<file path="src/rtl/bytes8_word32.sv">
// Byte-to-word packer: gathers four consecutive valid bytes on clk_4f into one 32-bit word.
// Optional macro BYTES8_WORD32_PARTIAL_ERR_EN adds a partial_err pulse on aborted words.
module bytes8_word32 #(
    parameter bit LSB_FIRST = 1'b0
) (
    input  logic        clk_4f,
    input  logic        reset,
    input  logic        valid_in,
    input  logic [7:0]  Data_in,
    output logic        valid_out,
    output logic [31:0] Data_out
`ifdef BYTES8_WORD32_PARTIAL_ERR_EN
    ,
    output logic        partial_err
`endif
);

    typedef enum logic {IDLE, COLLECT} state_t;

    state_t      state_q, state_d;
    logic [1:0]  cnt_q, cnt_d;
    logic [23:0] sh_q, sh_d;      // bytes 0..2, oldest in the top byte
    logic [31:0] data_q, data_d;
    logic        vld_q, vld_d;
    logic [31:0] word_asm;

    assign word_asm = LSB_FIRST ? {Data_in, sh_q[7:0], sh_q[15:8], sh_q[23:16]}
                                : {sh_q, Data_in};

    always_comb begin
        state_d = state_q;
        cnt_d   = cnt_q;
        sh_d    = sh_q;
        data_d  = data_q;
        vld_d   = 1'b0;
        case (state_q)
            IDLE: begin
                if (valid_in) begin
                    sh_d    = {16'h0, Data_in};
                    cnt_d   = 2'd1;
                    state_d = COLLECT;
                end
            end
            COLLECT: begin
                if (valid_in) begin
                    if (cnt_q == 2'd3) begin
                        data_d  = word_asm;
                        vld_d   = 1'b1;
                        cnt_d   = 2'd0;
                        sh_d    = 24'h0;
                        state_d = IDLE;
                    end else begin
                        sh_d  = {sh_q[15:0], Data_in};
                        cnt_d = cnt_q + 2'd1;
                    end
                end else begin
                    // gap inside a word: drop what was collected
                    cnt_d   = 2'd0;
                    sh_d    = 24'h0;
                    state_d = IDLE;
                end
            end
            default: begin
                cnt_d   = 2'd0;
                sh_d    = 24'h0;
                state_d = IDLE;
            end
        endcase
    end

    always_ff @(posedge clk_4f) begin
        if (reset) begin
            state_q <= IDLE;
            cnt_q   <= 2'd0;
            sh_q    <= 24'h0;
            data_q  <= 32'h0;
            vld_q   <= 1'b0;
        end else begin
            state_q <= state_d;
            cnt_q   <= cnt_d;
            sh_q    <= sh_d;
            data_q  <= data_d;
            vld_q   <= vld_d;
        end
    end

    assign valid_out = vld_q;
    assign Data_out  = data_q;

`ifdef BYTES8_WORD32_PARTIAL_ERR_EN
    logic perr_q, perr_d;

    assign perr_d = (state_q == COLLECT) && !valid_in;

    always_ff @(posedge clk_4f) begin
        if (reset) perr_q <= 1'b0;
        else       perr_q <= perr_d;
    end

    assign partial_err = perr_q;
`endif

endmodule

</file>
<file path="config.mk">
export PLATFORM = asap7
export DESIGN_NAME = bytes8_word32
export DESIGN_NICKNAME = d
export VERILOG_FILES = /design/src/rtl/bytes8_word32.sv
export SDC_FILE = /design/constraint.sdc
export NUM_CORES = 1
export LEC_CHECK = 0
export ABC_CLOCK_PERIOD_IN_PS = 260
export BUFFER_PORTS_ARGS = -buffer_cell BUFx2_ASAP7_75t_R
export CORE_ASPECT_RATIO = 1.4
export CORE_MARGIN = 2
export CORE_UTILIZATION = 56
export CORNER = TC
export DETAILED_ROUTE_END_ITERATION = 7
export GPL_ROUTABILITY_DRIVEN = 1
export GPL_TIMING_DRIVEN = 0
export PLACE_DENSITY_LB_ADDON = 0.25
export RECOVER_POWER = 50
export SLEW_MARGIN = 25
export SYNTH_ARGS = -nofsm -noshare
export SYNTH_HDL_FRONTEND = slang
export SYNTH_SLANG_ARGS = --single-unit
</file>
<file path="constraint.sdc">
# times in ps, capacitances in fF
create_clock -name clk_4f -period 260 [get_ports clk_4f]
set_input_delay 52 -clock clk_4f [delete_from_list [all_inputs] [get_ports clk_4f]]
set_output_delay 52 -clock clk_4f [all_outputs]
set_load 1 [all_outputs]
</file>
# == Word-level counts from Yosys, hierarchy flattened ==
# Index checks and enable logic that the tools add are counted.
# totals
reg_bits,60
input_bits,11
out_inout_bits,33
wordCells,25
# op_classes
addsub,1
eq_ne,2
muxes,13
bitwise_logic,2
n_reduce_logical,2
# op_table
cell,count
two-way mux 24 bit,3
case mux 24 bit (2 select lines),1
two-way mux 2 bit,3
two-way mux 1 bit,4
case mux 2 bit (2 select lines),1
AND reduction 3 bit,1
OR reduction 3 bit,1
"adder 2 x 1 -> 2 bit, second input constant",1
"== test 2 bit, second input constant",1
"inequality test 2 bit, second input constant",1
inverter 1 bit,2
case mux 1 bit (2 select lines),1

# == Logic depth before layout (Yosys ltp) ==
# Gate-level depths: netlist (run 1).
# depth
depth_word,4
mapped_depth,5
depth_no_buf,3

# == Worst setup path before layout (run 1) ==
# No wires, ideal clock.
# synth_path
kind,register to register
from,reg cnt_q[1]
to,reg sh_q[14]
setup_time_ps,21.1
t_arrival_ps,183.7
required_time_ps,238.9
slack_ps,55.2
path_stages_with_launch,6
path_buffers,2
synth_period_minus_slack_ps,204.8
cell_sequence,DFFHQNx1 NOR2x1 OR4x1 BUFx6f BUFx12f OAI22x1
# synth_via
elab_chain_cells,4
# synth_rtl
item,line_no,rtl
start: declaration,21,"logic [1:0] cnt_q, cnt_d;"
start signal: assignment,80,cnt_q <= cnt_d;
== test 2 bit,46,if (cnt_q == 2'd3) begin
two-way mux 24 bit,46,
two-way mux 24 bit,45,if (valid_in) begin
case mux 24 bit (2 select lines),36,case (state_q)
end signal: assignment,75,sh_q <= 24'h0;
end signal: assignment,81,sh_q <= sh_d;
end: declaration,22,"logic [23:0] sh_q, sh_d;"
# Every way passes these cells.
# A chain may end at the register's enable or synchronous reset.

# == Worst setup path after layout (run 1) ==
# layout_path
from,reg cnt_q[1]
to,reg sh_q[21]
# Same word-level chain as after synthesis.

==> results.json, run 1 <==
{
  "outcome": "completed",
  "power_density_nw_per_um2": 12700,
  "worst_pin_slew_ps": 53.3,
  "syn-num-nets": 257,
  "synth_top_cell_by_area": "DFFHQNx1",
  "wl_m4_um": 61,
  "fin_tns_setup_ps": 0,
  "synthFlopType": "DFFHQNx1",
  "fin_crit_ps": 226,
  "crit_required_ps": 305,
  "row_count": 33,
  "antennaDiodeCount": 0,
  "clk_pin_slew_ps": 32,
  "ir_drop_uv": 3150,
  "synth_comb_area_leader": "compound AO/OA/AOI/OAI gates",
  "r2r_cells": 5,
  "ioPinCount": 44,
  "nets": 312,
  "first_pass_iters": 3,
  "maxSlewViolCount": 0,
  "hpwl_um": 485,
  "io_buffers": 43,
  "cts.path.max_buffers": 2,
  "crit_path_start_kind": "flop",
  "yosys.area_share.adder_pct": 0,
  "ys_types": 23,
  "cts_buffers": 9,
  "fin_crit_sh_pct": 87.0,
  "cts_setup_buffers": 0,
  "die_h_um": 13.3,
  "p_leak_uw": 0.0391,
  "dp_slack_ps": 31.8,
  "cts.sinks": 60,
  "wirelength_m2_um": 234,
  "arrival_ps": 271,
  "synthArstFlopShare_pct": 0,
  "max_cap_viol_count": 0,
  "fmax_mhz": 4420,
  "synthSimpleGateAreaFrac_pct": 13.2,
  "setup_viol": 0,
  "htreeDepth": 3,
  "track_usage_pct": 5.65,
  "timing.final.ws_setup_ps": 33.8,
  "grt_pass1_wl_um": 1030,
  "clock_skew_ps": 5.76,
  "crit_type": "reg -> reg",
  "grt_max_degree": 11,
  "first_global_vias": 2269,
  "synth_area_leaders": "DFFHQNx1 50%, OA211x2 11%, OR4x1 8.8%",
  "ant_nets": 0,
  "routed-wl-m3_um": 308,
  "synth_cells": 246,
  "drc": 0,
  "rsz0062_at_grt": "false",
  "vias": 2309,
  "syn_avg_cell_area_sq_um": 0.141,
  "drtIter0Drc": 64,
  "die_x_um": 10.6,
  "crit_path_end_kind": "flop",
  "netlist.area_leader.share_pct": 50.5,
  "placed_cells": 355,
  "path_max_fanout": 10,
  "routed_wl_um": 634,
  "clock_latency_ps": 62,
  "synth-xor-area-share_pct": 0,
  "ys_seq_area_share_pct": 50.5,
  "instances_no_fill": 372,
  "hold_violations": 0,
  "clockRootBuffer": "BUFx2",
  "worst_hold_path_type": "in -> reg",
  "yosys-top-cells-count": "60 x DFFHQNx1, 60 x INVx1, 32 x OA211x2",
  "start_util_pct": 59.0,
  "core-area_sq_um": 58.7,
  "synth-compound-area-share_pct": 22.3,
  "grt_remaining_overflow": 0,
  "die_area_sq_um": 142,
  "whs_path_depth": 2,
  "syn_area_sq_um": 34.7,
  "ys_ff_latch": 60,
  "drive_above_1_share_pct": 41.8,
  "syn_to_final_growth_pct": 19.6,
  "wl_per_cell_um": 1.70,
  "cts_tree": "built",
  "vias_per_cell": 6.21,
  "maxSlewHeadroom_pct": 83.3,
  "yosysWarningCount": 1,
  "gp_congestion": 0.550
}
routing by layer:
metal | vias up | part of all wire, % | track usage, %
M6 | 0 | 0 | 0
M2 | 1202 | 37 | 10.5
M4 | 31 | 9.6 | 2.76
M3 | 116 | 49 | 11.6
M5 | 0 | 4.6 | 2.74
M7 | - | 0 | 0
M1 | 960 | - | -
cell usage in the layout (no fill, tap or decap), types with 2 or more instances in the layout:
cell / Yosys / layout
AO22x2: 8 / 6
AND3x1: 4 / 4
BUFx2: 6 / 64
INVx1: 60 / 60
AND2x2: 3 / 3
OR4x2: 2 / 2
DFFHQNx1: 60 / 60
BUFx6f: 4 / 3
BUFx3: 9 / 6
BUFx10: 0 / 2
OR4x1: 30 / 30
BUFx4f: 1 / 3
OR3x1: 2 / 2
OA211x2: 32 / 32
OAI22x1: 16 / 16
INVx3: 1 / 2
AO22x1: 0 / 2
final timing paths:
| path | endpoint | startpoint | slack [ps] |
|---|---|---|---|
| worst min-delay path | sh_q[6] | Data_in[6] | 6 |
| worst min register to register | sh_q[8] | sh_q[0] | 45 |
| worst max-delay path | sh_q[21] | cnt_q[1] | 34 |
| worst max register to register | sh_q[21] | cnt_q[1] | 34 |
where the power goes:
group	switching, uW	internal [uW]
Combinational	17.0	10.8
Clock	98.5	124
Sequential	2.71	275
Total	118	409
flip-flops by register name, indices dropped and copies added (netlist names):
register	cells
valid_out	1
state_q	1
Data_out	32
sh_q	24
cnt_q	2
area by class of cell:
class	instances	area (sq um)
Clock inverter	1	0.0729
Fill cell	311	17.3
Buffer	21	2.07
Tap cell	66	1.92
Inverter	61	2.70
Timing Repair Buffer	44	3.21
Clock buffer	15	1.81
Sequential cell	60	17.5
Multi-Input combinational cell	104	12.2
what timing repair did:
action,in CTS,in global routing
hold buffers,0,1
hold endpoints to repair,0,1
gates resized for setup,0,0
setup endpoints to repair,0,0
worst max-delay path, cell delays in order (launching register included):
cell      delay (ps)
DFFHQNx1          68
NOR2x1            24
OR4x1             40
BUFx2             35
BUFx12f           28
OAI22x1           14
metrics by stage:
| stage | hold WS (ps) | util (%) | area (sq um) | power (uW) |
|---|---|---|---|---|
| finish | 6.22 | 70.6 | 41.4 | 527 |
| floorplan | 47.7 | - | 34.7 | 311 |
| global placement | 51.9 | 67.7 | 39.7 | 317 |
| detailed placement | 52.3 | 67.7 | 39.7 | 318 |
| CTS | 0.123 | 70.9 | 41.6 | 529 |
| global route | 0.673 | 70.6 | 41.4 | 540 |
kinds of logic (layout without fill, tap and decap cells):
logic type,count (synthesis),in the layout
AOI/OAI and AO/OA,59,59
DFF,60,60
and+or+nand+nor,45,45
buffers and inverters,82,142
(Power assumes the default switching activity.)
==> run 2: changes to the inputs <==
--- a/config.mk
+++ b/config.mk
@@ -5,7 +5,7 @@
 export SDC_FILE = /design/constraint.sdc
 export NUM_CORES = 1
 export LEC_CHECK = 0
-export ABC_CLOCK_PERIOD_IN_PS = 260
+export ABC_CLOCK_PERIOD_IN_PS = 220
 export BUFFER_PORTS_ARGS = -buffer_cell BUFx2_ASAP7_75t_R
 export CORE_ASPECT_RATIO = 1.4
 export CORE_MARGIN = 2
==> constraint.sdc (replaced) <==
# times in ps, capacitances in fF
create_clock -name clk_4f -period 220 [get_ports clk_4f]
set_input_delay 44 -clock clk_4f [delete_from_list [all_inputs] [get_ports clk_4f]]
set_output_delay 44 -clock clk_4f [all_outputs]
set_load 1 [all_outputs]
==> results.json, run 2 (same netlist as run 1, synthesis figures left out) <==
{
  "htreeDepth": 3,
  "instances_no_fill": 383,
  "routed_wl_um": 653,
  "cts.sinks": 60,
  "first_pass_iters": 4,
  "vias_per_cell": 6.15,
  "grt_remaining_overflow": 0,
  "largest_register_ffs": 32,
  "wirelength_m2_um": 245,
  "gp_congestion": 0.550,
  "fin_crit_sh_pct": 97.3,
  "antennaDiodeCount": 0,
  "crit_required_ps": 276,
  "final_common_cell": "BUFx2",
  "crit_type": "reg -> reg",
  "cts_tree": "built",
  "path_max_fanout": 10,
  "ioPinCount": 44,
  "core-area_sq_um": 58.7,
  "fmax_mhz": 4670,
  "drc": 0,
  "routed-wl-m3_um": 320,
  "rsz0062_at_grt": "false",
  "max_cap_viol_count": 0,
  "die_x_um": 10.6,
  "seq_power_share_pct": 52.2,
  "p_int_uw": 486,
  "drive_above_1_share_pct": 44.2,
  "die_h_um": 13.3,
  "clockPowerShare_pct": 41.9,
  "start_util_pct": 59.0,
  "hold_violations": 0,
  "maxSlewHeadroom_pct": 83.3,
  "crit_path_start_kind": "flop",
  "p_leak_uw": 0.0406,
  "hpwl_um": 485,
  "swShare_pct": 22.5,
  "maxSlewViolCount": 0,
  "reg2reg_slack_ps": 6,
  "grt_pass1_wl_um": 1060,
  "clock_skew_ps": 5.95,
  "worst_pin_slew_ps": 53.4,
  "worst_hold_path_type": "in -> reg",
  "vias": 2356,
  "arrival_ps": 270,
  "drtIter0Drc": 74,
  "power_density_nw_per_um2": 14800,
  "wl_m4_um": 56,
  "combPwrFrac_pct": 5.9,
  "syn_to_final_growth_pct": 22.4,
  "final_cell_mix": "68 x BUFx2, 60 x DFFHQNx1, 60 x INVx1",
  "ir_drop_uv": 3740,
  "first_global_vias": 2324,
  "wl_per_cell_um": 1.70,
  "postLayoutCoreUtil_pct": 72.3,
  "clockRootBuffer": "BUFx2",
  "track_usage_pct": 5.79,
  "setup_viol": 0,
  "placed_cells": 355,
  "io_buffers": 43,
  "row_count": 33,
  "die_area_sq_um": 142,
  "outcome": "completed",
  "ant_nets": 0,
  "hold_slack_ps": 9.68,
  "clk_pin_slew_ps": 30,
  "clock_latency_ps": 62,
  "nFillCells": 304,
  "fin_tns_setup_ps": 0,
  "fin_crit_ps": 214,
  "nets": 323,
  "crit_path_end_kind": "flop",
  "grt_max_degree": 11,
  "p_switching_uw": 142,
  "cts.path.max_buffers": 2,
  "cts_buffers": 9
}
==> run 2: path summary, 6_finish.rpt <==
check	cells past startpoint	endpoint	startpoint
hold reg to reg	1	sh_q[8]	sh_q[0]
setup / recovery	4	Data_out[8]	cnt_q[0]
setup reg to reg	4	Data_out[8]	cnt_q[0]
hold / removal	3	Data_out[31]	reset
==> run 2: final cells by class <==
type	instances	area [sq um]	area share, %
clock buffers	15	1.81	4.26
inverters	61	2.70	6.36
plain buffers	21	2.19	5.16
repair buffers	55	4.05	9.56
flip-flops and latches	60	17.5	41.3
multi-input cells	104	12.2	28.7
well taps	66	1.92	4.54
clock inverters	1	0.0729	0.172
==> run 2: stage by stage <==
stage          power (uW)  area (sq um)  worst slack [ps]
2_1_floorplan         367          34.7              15.2
3_3_place_gp          375          39.7            -0.758
3_5_place_dp          376          39.7             -1.12
4_1_cts               629          42.4             0.520
5_1_grt               642          42.4              1.70
6_report              628          42.4              5.96
==> run 2: timing repair <==
item	in CTS	in global routing
endpoints found under the setup margin	28	22
resized for setup	1	3
hold buffers	9	0
setup buffers	2	1
endpoints found under the hold margin	9	0
==> run 2: power by group through the flow <==
stage / Sequential, uW / Clock (uW) / Combinational, uW
after global routing: 328 / 275 / 39.0
after CTS: 328 / 264 / 37.0
after detailed placement: 342 / 0 / 33.4
final: 328 / 263 / 37.0
after floorplan: 342 / 0 / 25.4
after global placement: 342 / 0 / 32.9
==> run 2: critical path, stage by stage, from the launching register on <==
cell	delay, ps
DFFHQNx1	65
OR2x2	41
BUFx6f	27
OR4x1	39
OA211x2	37
==> run 2: per-layer routing <==
metal  GRT usage [%]  part of all wire (%)
M3              11.9                    49
M5              2.88                   4.7
M2              10.8                    38
M6                 0                     0
M7                 0                     0
M4              2.59                   8.6
==> run 3: changes to the inputs <==
--- a/config.mk
+++ b/config.mk
@@ -5,15 +5,16 @@
 export SDC_FILE = /design/constraint.sdc
 export NUM_CORES = 1
 export LEC_CHECK = 0
-export ABC_CLOCK_PERIOD_IN_PS = 220
+export ABC_CLOCK_PERIOD_IN_PS = 185
 export BUFFER_PORTS_ARGS = -buffer_cell BUFx2_ASAP7_75t_R
 export CORE_ASPECT_RATIO = 1.4
 export CORE_MARGIN = 2
-export CORE_UTILIZATION = 56
+export CORE_UTILIZATION = 51
 export CORNER = TC
 export DETAILED_ROUTE_END_ITERATION = 7
 export GPL_ROUTABILITY_DRIVEN = 1
 export GPL_TIMING_DRIVEN = 0
+export MAX_ROUTING_LAYER = M5
 export PLACE_DENSITY_LB_ADDON = 0.25
 export RECOVER_POWER = 50
 export SLEW_MARGIN = 25
==> constraint.sdc (replaced) <==
# times in ps, capacitances in fF
create_clock -name clk_4f -period 185 [get_ports clk_4f]
set_input_delay 37 -clock clk_4f [delete_from_list [all_inputs] [get_ports clk_4f]]
set_output_delay 37 -clock clk_4f [all_outputs]
set_load 1 [all_outputs]
==> results.json, run 3 (same netlist as run 1, synthesis figures left out) <==
{
  "outcome": "finished with violations",
  "violations": "negative setup slack",
  "first_pass_iters": 3,
  "crit_path_start_kind": "flop",
  "gp_congestion": 0.567,
  "ioPinCount": 44,
  "syn_to_final_growth_pct": 31.4,
  "antennaDiodeCount": 0,
  "setup_viol": 63,
  "dp_slack_ps": -29.2,
  "ant_nets": 0,
  "p_int_uw": 573,
  "ir_drop_uv": 5630,
  "nets": 337,
  "wirelength_m2_um": 250,
  "track_usage_pct": 7.07,
  "cp-endpoint": "Data_out[13]",
  "maxSlewViolCount": 0,
  "vias_per_cell": 6.03,
  "nFillCells": 344,
  "io_buffers": 43,
  "vias": 2417,
  "final_cell_mix": "60 x DFFHQNx1, 60 x INVx1, 53 x BUFx3",
  "maxSlewHeadroom_pct": 81.3,
  "grt_remaining_overflow": 0,
  "drtIter0Drc": 39,
  "slowest_delay_ps": 68,
  "htreeDepth": 3,
  "power_density_nw_per_um2": 16300,
  "start_util_pct": 53.1,
  "fin_crit_sh_pct": 114,
  "swShare_pct": 22.8,
  "power_uw": 743,
  "r2r_cells": 4,
  "crit_required_ps": 243,
  "worstSetupPathDepth": 4,
  "fmax_mhz": 4750,
  "wl_per_cell_um": 1.69,
  "wl_m4_um": 64,
  "p_leak_uw": 0.0496,
  "reg2reg_from": "cnt_q[1]",
  "instances_no_fill": 401,
  "hpwl_um": 493,
  "row_count": 35,
  "grt_max_degree": 11,
  "clk_pin_slew_ps": 30,
  "clock_skew_ps": 4.54,
  "path_max_fanout": 10,
  "rsz0062_at_grt": "true",
  "arrival_ps": 268,
  "fin_crit_ps": 211,
  "path_delay_family": "simple AND/OR/NAND/NOR gates",
  "cp_slowest_cell": "DFFHQNx1",
  "clockPowerShare_pct": 41.1,
  "crit_chain": "OR2x6 -> BUFx12f -> OR4x1 -> OA211x2",
  "p_switching_uw": 170,
  "crit_path_end_kind": "flop",
  "routed-wl-m3_um": 334,
  "cts_buffers": 9,
  "postLayoutCoreUtil_pct": 69.7,
  "timing.final.ws_setup_ps": -25.7,
  "core-area_sq_um": 65.3,
  "hold_violations": 0,
  "clockRootBuffer": "BUFx2",
  "fin_tns_setup_ps": -1105,
  "grt_pass1_wl_um": 1070,
  "die_area_sq_um": 151,
  "worst_hold_path_type": "in -> reg",
  "max_cap_viol_count": 0,
  "drive_above_1_share_pct": 47.4,
  "placed_cells": 359,
  "routed_wl_um": 677,
  "seq_power_share_pct": 52.5,
  "first_global_vias": 2365,
  "drc": 0,
  "largest_register_ffs": 32,
  "die_h_um": 13.8,
  "cp-startpoint": "cnt_q[1]",
  "worst_pin_slew_ps": 59.9,
  "rr_endpoint": "Data_out[13]",
  "die_x_um": 11.0,
  "cts.path.max_buffers": 2,
  "cts.sinks": 60,
  "cp_num_buf_inv": 1,
  "combPwrFrac_pct": 6.4,
  "cts_tree": "built",
  "crit_type": "reg -> reg",
  "reg2reg_slack_ps": -26,
  "clock_latency_ps": 62
}
==> run 3: changes by cell type in the layout (fill, tap and decap cells not counted), moves of 2 or more <==
cell	delta
BUFx2	-36
BUFx12f	+5
BUFx3	+41
AO22x2	+2
BUFx6f	+2
AO22x1	-2
BUFx4f	+2
==> run 3: what timing repair did <==
item / CTS / global route
pin swaps: 11 / 13
setup buffers: 7 / 6
hold endpoints to repair: 9 / 0
gates cloned: 1 / 3
hold buffers: 10 / 0
endpoints found under the setup margin: 90 / 91
gates resized for setup: 42 / 8
==> run 3: layout make-up <==
cell class              instances  area (sq um)  area share, %
plain buffers                  20          2.61           5.73
clock buffers                  15          1.76           3.87
clock inverters                 1        0.0729          0.160
inverters                      61          2.70           5.92
multi-input cells             105          12.6           27.6
flip-flops and latches         60          17.5           38.4
well taps                      70          2.04           4.48
repair buffers                 69          6.27           13.8
==> run 3: how the worst min path moves through the flow <==
stage	startpoint	to	slack (ps)	cells after the start
after CTS	Data_in[5]	sh_q[5]	9	3
after detailed placement	sh_q[18]	sh_q[18]	52	1
after global placement	sh_q[2]	sh_q[10]	52	1
after global routing	Data_in[7]	sh_q[7]	3	3
final	Data_in[1]	sh_q[1]	10	3
after floorplan	reset	Data_out[31]	33	1
==> run 3: power by group through the flow <==
stage | sequential [uW] | clock (uW) | combinational, uW
after global placement | 407 | 0 | 40.0
after detailed placement | 407 | 0 | 40.3
after floorplan | 406 | 0 | 30.9
after global routing | 390 | 321 | 49.8
after CTS | 390 | 307 | 45.6
final | 390 | 305 | 47.7
==> run 3: worst register-to-register path, stage delays in order, from the launching register on <==
cell	delay, ps
DFFHQNx1	68
OR2x6	41
BUFx12f	25
OR4x1	37
OA211x2	38
==> run 3: routing by layer <==
metal / GRT usage (%) / share of wire [%]
M6: - / 0
M5: 2.26 / 4.0
M4: 3.15 / 9.5
M2: 10.3 / 37
M3: 10.8 / 49
M7: - / 0
==> run 3: per-stage QoR <==
stage	instance area [sq um]	hold WS, ps
3_3_place_gp	40.3	52.2
2_1_floorplan	35.1	32.7
3_5_place_dp	40.3	52.4
4_1_cts	44.5	8.63
5_1_grt	45.5	3.44
6_report	45.5	10.1
